--- config.mk ---
export PLATFORM = asap7
export DESIGN_NAME = memory_arbiter
export DESIGN_NICKNAME = d
export VERILOG_FILES = /design/src/rtl/memory_arbiter.sv
export SDC_FILE = /design/constraint.sdc
export NUM_CORES = 1
export LEC_CHECK = 0
export ABC_AREA = 0
export CAP_MARGIN = 20
export CORE_UTILIZATION = 50
export CORNER = BC
export CTS_CLUSTER_SIZE = 16
export DETAILED_ROUTE_END_ITERATION = 8
export DONT_BUFFER_PORTS = 1
export PLACE_DENSITY = 0.72
export SYNTH_ARGS = -nofsm -noshare
export SYNTH_HDL_FRONTEND = slang
export SYNTH_SLANG_ARGS = --single-unit
export TNS_END_PERCENT = 20
--- constraint.sdc ---
# times in ps, capacitances in fF
create_clock -name CLK -period 403 [get_ports CLK]
set_clock_uncertainty 5 [all_clocks]
set_input_delay 60.45 -clock CLK [delete_from_list [all_inputs] [get_ports CLK]]
set_output_delay 60.45 -clock CLK [all_outputs]
set_load 0.5 [all_outputs]
--- src/rtl/memory_arbiter.sv ---
// Unified RAM port arbiter between instruction fetch and data access.
// Registered grant FSM with alternation, halt drain and wait-state timeout.
module memory_arbiter #(
    parameter int ADDR_W  = 32,
    parameter int DATA_W  = 32,
    parameter int TIMEOUT = 64
) (
    input  logic              CLK,
    input  logic              nRST,
    input  logic              iREN,
    input  logic [ADDR_W-1:0] iaddr,
    output logic              iwait,
    output logic [DATA_W-1:0] iload,
    input  logic              dREN,
    input  logic              dWEN,
    input  logic [ADDR_W-1:0] daddr,
    input  logic [DATA_W-1:0] dstore,
    output logic              dwait,
    output logic [DATA_W-1:0] dload,
    input  logic              halt,
    output logic              ramREN,
    output logic              ramWEN,
    output logic [ADDR_W-1:0] ramaddr,
    output logic [DATA_W-1:0] ramstore,
    input  logic [DATA_W-1:0] ramload,
    input  logic              ram_ready,
    output logic              bus_err,
    output logic              drained
);

    localparam int WCNT_W = (TIMEOUT > 2) ? $clog2(TIMEOUT) : 1;
    localparam logic [WCNT_W-1:0] WCNT_LAST = WCNT_W'(TIMEOUT - 1);

    typedef enum logic [1:0] {
        IDLE,
        GRANT_I,
        GRANT_D,
        ERR
    } state_t;

    state_t            state_q, state_d;
    logic              last_d_q, last_d_d;
    logic [WCNT_W-1:0] wcnt_q, wcnt_d;
    logic              halt_seen_q, halt_seen_d;
    logic              dreq;

    assign dreq = dREN | dWEN;
    assign drained = halt_seen_q & (state_q == IDLE);

    always_ff @(posedge CLK or negedge nRST) begin
        if (!nRST) begin
            state_q     <= IDLE;
            last_d_q    <= 1'b0;
            wcnt_q      <= '0;
            halt_seen_q <= 1'b0;
        end else begin
            state_q     <= state_d;
            last_d_q    <= last_d_d;
            wcnt_q      <= wcnt_d;
            halt_seen_q <= halt_seen_d;
        end
    end

    always_comb begin
        state_d     = state_q;
        last_d_d    = last_d_q;
        wcnt_d      = wcnt_q;
        halt_seen_d = halt_seen_q | halt;
        ramREN      = 1'b0;
        ramWEN      = 1'b0;
        ramaddr     = '0;
        ramstore    = '0;
        iwait       = iREN;
        dwait       = dreq;
        iload       = '0;
        dload       = '0;
        bus_err     = 1'b0;

        unique case (state_q)
            IDLE: begin
                // Under contention the side not served last time goes next
                if (!halt_seen_q) begin
                    if (dreq && (!iREN || !last_d_q)) begin
                        state_d  = GRANT_D;
                        last_d_d = 1'b1;
                        wcnt_d   = '0;
                    end else if (iREN) begin
                        state_d  = GRANT_I;
                        last_d_d = 1'b0;
                        wcnt_d   = '0;
                    end
                end
            end
            GRANT_I: begin
                ramREN  = iREN;
                ramaddr = iaddr;
                if (!iREN) begin
                    state_d = IDLE;
                end else if (ram_ready) begin
                    iwait   = 1'b0;
                    iload   = ramload;
                    state_d = IDLE;
                end else if (wcnt_q == WCNT_LAST) begin
                    state_d = ERR;
                end else begin
                    wcnt_d = wcnt_q + WCNT_W'(1);
                end
            end
            GRANT_D: begin
                ramaddr  = daddr;
                ramstore = dstore;
                ramWEN   = dWEN;
                ramREN   = dREN & ~dWEN;
                if (!dreq) begin
                    state_d = IDLE;
                end else if (ram_ready) begin
                    dwait   = 1'b0;
                    dload   = ramload;
                    state_d = IDLE;
                end else if (wcnt_q == WCNT_LAST) begin
                    state_d = ERR;
                end else begin
                    wcnt_d = wcnt_q + WCNT_W'(1);
                end
            end
            ERR: begin
                // Release the aborted owner with a zero load
                bus_err = 1'b1;
                if (last_d_q) dwait = 1'b0;
                else iwait = 1'b0;
                state_d = IDLE;
            end
            default: state_d = IDLE;
        endcase
    end

endmodule

# --- Word-level counts from Yosys, hierarchy flattened ---
# Cells that the tools add are included.
classes:
  bitwise_logic: 6
  n_eq_ne: 8
  n_reduce_logical: 10
  addsub: 1
  n_mux: 35
ops:
  columns: ["op", "n"]
  rows:
  - ["$mux W32", 6]
  - ["$pmux W32 S2", 1]
  - ["$mux W6", 7]
  - ["$pmux W6 S3", 1]
  - ["$mux W2", 7]
  - ["$mux W1", 9]
  - ["$pmux W2 S4", 1]
  - ["$add A6 B1 Y6 const B", 1]
  - ["$eq A6 B6 Y1 const B", 1]
  - ["$ne A2 B2 Y1 const B", 3]
  - ["$pmux W1 S2", 3]
  - ["$reduce_and A5 Y1", 1]
  - ["$eq A2 B2 Y1 const B", 2]
  - ["$ne A3 B2 Y1 const B", 1]
  - ["$reduce_and A3 Y1", 1]
  - ["$reduce_bool A3 Y1", 1]
  - ["$and A1 B1 Y1", 2]
  - ["$eq A2 B1 Y1 const B", 1]
  - ["$logic_not A1 Y1", 2]
  - ["$logic_not A2 Y1", 1]
  - ["$not A1 Y1", 2]
  - ["$or A1 B1 Y1", 2]
  - ["$reduce_and A2 Y1", 1]
  - ["$reduce_bool A2 Y1", 1]
  - ["2 further kinds", 2]
totals:
  register_bits: 10
  output_inout_bits: 134
  input_bits: 135
  wordCells: 64

# --- Logic depth before layout (Yosys ltp) ---
# Gate-level depths: netlist (run 1).
depth:
  ltp_word: 6
  mapped_depth: 5
  ltp_nobuf: 4

# --- Worst setup path before layout (run 1) ---
# Ideal clock, no wire load.
synth_timing:
  path_kind: "register -> output"
  startpoint: "register state_q[1]"
  endpoint: "output port dload[0]"
  arrival_ps: 150.5
  path_slack_ps: 187.0
  stages_incl_launch_ff: 6
  path_buffers: 2
  required_ps: 337.6
  cell_sequence: "DFFASRHQNx1 INVx1 BUFx3 AND3x1 BUFx3 AND3x1"
synth_via:
  elab_chain_len: 2
synth_rtl:
  columns: ["element", "line", "source"]
  rows:
  - ["start, declared", "41", "state_t state_q, state_d;"]
  - ["start signal, assigned", "57", "state_q <= state_d;"]
  - ["$eq A2 B2 Y1", "79", "unique case (state_q)"]
  - ["$mux W32", "79", null]
  - ["end, declared", "19", "output logic [DATA_W-1:0] dload,"]
# Every way passes these cells.

# --- Final worst setup path (run 1) ---
layout_timing:
  startpoint: "register state_q[1]"
  endpoint: "output port dload[4]"
# Same word-level chain as after synthesis.

==> results.txt, run 1 <==
Status - complete, no violations
Later-pin clock latency in the skew report - 29 ps
Count of cell types in the netlist - 31
Total Routing Usage GR - 0.127
Worst VDD drop - 0.570 mV
Total Power - 49.5 uW
Hold-fix buffers, CTS - 0
Total grt overflow - 0
Worst R2R End - wcnt_q[4]
Tcrit/Tclk final - 0.790
Initial DRC Count - 84
Req. time, crit path - 338 ps
DRC - 0
Launch point of the worst reg-to-reg path - state_q[1]
# IOs - 269
Unrepaired setup endpoints after global routing - false
Crit-path max FO - 32
Drt pass-1 iters - 4
Via count - 2688
Worst Tran Pin Value - 168 ps
Layout fillers - 257
Setup tns final - 0 ps
Slew headroom - 0.474
Internal - 34.6 uW
Most Crowded Layer GR - M3
Die ar. - 86.1 sq um
Clock tree buffer depth - 2
First-pass GRT wire length - 1360 microns
Combinational Power Share - 0.092
Crit path time final - 318 ps
Synth Area per Inst - 0.107 sq um
Worst Path Class, Setup - reg2out
Ys flop type - DFFASRHQNx1
Rows - 26
Fmax - 3.14 GHz
Nets@finish - 367
Yosys warns - 1
Yosys top cell by area - AND3x1
Slew Viols, Final - 0
Die X-Extent - 9.28 microns
Sink Count - 10
CTS root buffer - BUFx2
CTS buffer count - 3
Final WL - 1000 microns
Asr flop ratio synth - 1.00
Worst EP arrival - 253 ps
Yosys reg bits - 10
Cell Area, Synth - 26.5 sq um
Area Overhead vs Synth - -0.716%
Routability congestion estimate from global placement - 0.668
N_diodes - 0
Post-synth top area share - 0.337
Launch point of the worst path - state_q[1]
Post-CTS Resized - 0
Setup Fix Bufs, Post-CTS - 0
Part of the Yosys area used for sequential elements - 0.143
Path depth of the worst reg2reg path - 5
Clock-pin transition on the worst setup and hold timing paths - 14 ps
Hold Crit Class - in2async
Seq pwr share - 0.453
P per Cell Area - 1880 nW/um^2
M2 global-route usage - 0.192
Clock network power share - 0.455
Final-report setup violation count - 0
Starting Density - 0.522
Final ANT Viol Nets - 0
I/O Buffers - 0
Routing usage on M3 - 0.222
Die height - 9.28 microns
Switch Pwr - 15.0 uW
Vias in the first global route - 2330
DR WL/cell - 3.55 microns
List of most frequent post-synthesis cells - AND3x1 (102), AO22x1 (33), BUFx2 (25)
Area of the multi-input gates - 19.6 sq um
Startpoint Class - flop
Final hold vios - 0
HPWL Detailed - 850 microns
Most repeated cell in the gate-level netlist after synthesis - AND3x1
FF-to-FF setup slack - 157 ps
Pin count of the biggest net entering global routing - 71
Core Footprint - 50.8 sq um
Max-Cap Viols - 0
Leak - 15.1 nW
CTS tree - built
Crit end category - primary output
Switching Share - 0.302
Htree depth - 1
M4 usage - 0.131
Synth area leaders - AND3x1 (34%), AO22x1 (16%), DFFASRHQNx1 (14%)
Register area - 3.79 sq um
Share of cells above drive strength 1 - 0.126
Post-Synthesis Cells - 248
Fin Hold WS - 6.60 ps
Vias per cell - 9.53
-- power groups by stage --
stage          clock, mW  sequential, mW  combinational [mW]
6_report          0.0225          0.0224             0.00457
5_1_grt           0.0242          0.0224             0.00481
4_1_cts           0.0231          0.0224             0.00455
3_5_place_dp           0          0.0230             0.00452
3_3_place_gp           0          0.0230             0.00452
2_1_floorplan          0          0.0230             0.00938
-- state kept, by name (all words and copies together) (netlist names) --
name,flops
state_q,2
last_d_q,1
wcnt_q,6
halt_seen_q,1
-- stage by stage --
step / worst slack (ps) / area (sq um) / utilization / std cells
final: 84.6 / 26.3 / 0.518 / 282
after global placement: 128 / 26.1 / 0.513 / 279
after global routing: 78.5 / 26.3 / 0.518 / 282
after detailed placement: 123 / 26.1 / 0.513 / 279
after floorplan: 187 / 26.9 / - / 257
after CTS: 89.3 / 26.3 / 0.518 / 282
-- placed cells by master, fill, tap and decap left out, drive strengths merged, types with 2 or more instances in the layout --
cell and instances:
OA211 4, OAI21 2, BUF 5, AND3 102, TIEHI 10, DFFASRHQN 10
AOI221 2, INV 13, OR2 2, NOR2 5, AO22 33, AO21 6
AND2 5, OA21 10, OR3 4, NAND2 5
-- critical path, cell delays in order (launching register included) --
cell and delay (ps):
DFFASRHQNx1 77, INVx1 27, AND3x1 82, AND3x1 27
-- per-layer routing --
layer	routed length [microns]	vias to the layer above	part of all wire
M4	239	167	0.24
M7	0	-	0
M1	-	875	-
M6	1	0	0.0010
M2	220	1259	0.22
M5	144	2	0.14
M3	395	385	0.39
-- kinds of logic (layout without fill, tap and decap cells) --
logic type,Yosys count,count (layout),synth area share
AOI/OAI and AO/OA,62,62,0.293
xor gates and xnor gates,2,2,0.0127
buffers and inverters,45,18,0.116
DFF,10,10,0.143
other,1,10,0.00165
and+or+nand+nor,128,128,0.434
-- area by class of cell --
class | count | area share
Clock buffer | 3 | 0.00831
Inverter | 13 | 0.0216
Multi-Input combinational cell | 192 | 0.745
Sequential cell | 10 | 0.144
Tap cell | 52 | 0.0576
Tie cell | 10 | 0.0166
Timing Repair Buffer | 2 | 0.00665
-- worst max path at each step --
stage	endpoint	slack (ps)
after floorplan	dload[0]	187
after global routing	dload[11]	78
after global placement	dload[10]	128
after CTS	dload[10]	89
after detailed placement	dload[10]	123
final	dload[4]	85
Power figures use the tool's default switching activity.
==> inputs of run 2 (changes only) <==
==> constraint.sdc (replaced) <==
# times in ps, capacitances in fF
create_clock -name CLK -period 310 [get_ports CLK]
set_clock_uncertainty 5 [all_clocks]
set_input_delay 46.5 -clock CLK [delete_from_list [all_inputs] [get_ports CLK]]
set_output_delay 46.5 -clock CLK [all_outputs]
set_load 0.5 [all_outputs]
==> run 2 against run 1 <==
Effect of this change: design area grew 1.3%; clock power grew 28%; global-route usage up 0.11 points; first-iteration DRC count increased by 12%; setup slack worse by 9.8 ps; worst hold slack improved by 3.8 ps; power grew 31%; critical path type unchanged; critical endpoint is now iload[7]; largest power group is now registers.
==> results.txt, run 2 (synthesis results as in run 1) <==
Routing usage on M3 - 0.218 (was 0.222)
Worst Path Class, Setup - reg2out (unchanged)
CTS root buffer - BUFx2 (unchanged)
Hold wc startpoint - halt
Placed instance area - 26.3 sq um (was 26.1 sq um)
Hold path cells - 2
Vias in the first global route - 2343 (was 2330)
Vias per cell - 9.23 (was 9.53)
Max reg flops - 6 (unchanged)
Routability congestion estimate from global placement - 0.625 (was 0.668)
Setup Fix Bufs, Post-CTS - 0 (unchanged)
Final-report setup violation count - 0 (unchanged)
# IOs - 269 (unchanged)
Slew headroom - 0.738 (was 0.474)
Layout fillers - 276 (was 257)
CTS tree - built (unchanged)
I/O Buffers - 0 (unchanged)
Fmax - 4.25 GHz
Core Footprint - 50.8 sq um (unchanged)
Unrepaired setup endpoints after global routing - false (unchanged)
First-pass GRT wire length - 1360 microns (about the same)
Nets@finish - 371 (was 367)
M4 usage - 0.119 (was 0.131)
HPWL Detailed - 858 microns (was 850 microns)
N_diodes - 0 (unchanged)
Post-CTS Resized - 0 (unchanged)
Hold path endpoint - halt_seen_q
DR WL/cell - 3.51 microns (was 3.55 microns)
Worst Tran Pin Value - 83.9 ps (was 168 ps)
Slew Viols, Final - 0 (unchanged)
Rows - 26 (unchanged)
Leak - 15.5 nW (was 15.1 nW)
Startpoint Class - flop (unchanged)
Launch point of the worst reg-to-reg path - state_q[0] (was state_q[1])
Most Crowded Layer GR - M3 (unchanged)
Htree depth - 1 (unchanged)
Area Overhead vs Synth - 0.550% (was -0.716%)
DRC - 0 (unchanged)
Setup tns final - 0 ps (unchanged)
Clock tree buffer depth - 2 (unchanged)
FF-to-FF setup slack - 98 ps (was 157 ps)
Total grt overflow - 0 (unchanged)
Req. time, crit path - 259 ps (was 338 ps)
Final ANT Viol Nets - 0 (unchanged)
Worst VDD drop - 0.985 mV (was 0.570 mV)
Starting Density - 0.522 (unchanged)
Share of cells above drive strength 1 - 0.141 (was 0.126)
Status - complete, no violations (unchanged)
Hold-fix buffers, CTS - 1 (was 0)
Crit-path max FO - 33 (was 32)
Initial DRC Count - 94 (was 84)
Max-Cap Viols - 0 (unchanged)
Regs by FF count - wcnt_q (6), state_q (2) (unchanged)
Design area - 26.6 sq um (was 26.3 sq um)
Tcrit/Tclk final - 0.759
Register area - 3.79 sq um (unchanged)
Pin count of the biggest net entering global routing - 71 (unchanged)
Worst R2R End - wcnt_q[3] (was wcnt_q[4])
Final hold vios - 0 (unchanged)
Die height - 9.28 microns (unchanged)
Total Routing Usage GR - 0.128 (was 0.127)
Worst EP arrival - 184 ps (was 253 ps)
Drt pass-1 iters - 5 (was 4)
Die X-Extent - 9.28 microns (unchanged)
Top reg by flops - wcnt_q (unchanged)
Hold Crit Class - in2reg (was in2async)
Area of the multi-input gates - 19.6 sq um (unchanged)
Die ar. - 86.1 sq um (unchanged)
Crit end category - primary output (unchanged)
Sink Count - 10 (unchanged)
Crit path time final - 235 ps
Most frequent cells in the layout - AND3x1 (102), AO22x1 (33), INVx1 (13) (unchanged)
Clock-pin transition on the worst setup and hold timing paths - 13 ps (was 14 ps)
Later-pin clock latency in the skew report - 29 ps (about the same)
P per Cell Area - 2440 nW/um^2 (was 1880 nW/um^2)
Final WL - 1010 microns (was 1000 microns)
Commonest non-fill, non-tap cell in the layout - AND3x1 (unchanged)
Path depth of the worst reg2reg path - 5 (unchanged)
Via count - 2640 (was 2688)
M2 global-route usage - 0.199 (was 0.192)
CTS buffer count - 3 (unchanged)
-- run 2: worst max path at each step --
| stage | startpoint | endpoint | slack, ps |
|---|---|---|---|
| CTS | state_q[0] | iload[7] | 78 |
| detailed placement | state_q[0] | wcnt_q[3] | 97 |
| finish | state_q[0] | iload[7] | 75 |
| global route | state_q[0] | iload[19] | 68 |
| global placement | state_q[0] | wcnt_q[3] | 100 |
| floorplan | state_q[1] | dload[0] | 108 |
-- run 2: report_power, final --
| group | switching [mW] | total, mW | internal [mW] | leakage (nW) |
|---|---|---|---|---|
| combinational | 0.00418 | 0.00712 | 0.00293 | 14.3 |
| clock | 0.0157 | 0.0287 | 0.0130 | 0.130 |
| sequential | 0 | 0.0292 | 0.0292 | 1.05 |
| total | 0.0198 | 0.0650 | 0.0452 | 15.5 |
-- run 2: layer usage --
| layer | routed length [microns] | vias to the layer above |
|---|---|---|
| M1 | - | 883 |
| M2 | 240 | 1219 |
| M3 | 382 | 376 |
| M4 | 215 | 162 |
| M5 | 166 | 0 |
| M6 | 0 | 0 |
| M7 | 0 | - |
-- run 2: area by class of cell --
class,count,share of cell area
multi-input cells,192,0.736
flip-flops and latches,10,0.142
well taps,52,0.0569
inverters,13,0.0213
clock buffers,3,0.00821
tie cells,10,0.0164
repair buffers,6,0.0192
-- run 2: stage by stage --
step,power (mW),util,setup slack [ps],hold slack (ps),std cells
after CTS,0.0653,0.524,77.5,10.3,286
after global placement,0.0359,0.519,99.8,24.8,282
after floorplan,0.0421,-,108,24.6,257
final,0.0650,0.524,74.8,10.4,286
after global routing,0.0674,0.524,67.8,9.33,286
after detailed placement,0.0359,0.519,97.1,24.9,282
-- run 2: worst max-delay path, stage by stage (launching register included) --
cell and delay (ps):
DFFASRHQNx1 53, INVx1 19, AND3x1 21, BUFx3 31, AND3x1 22
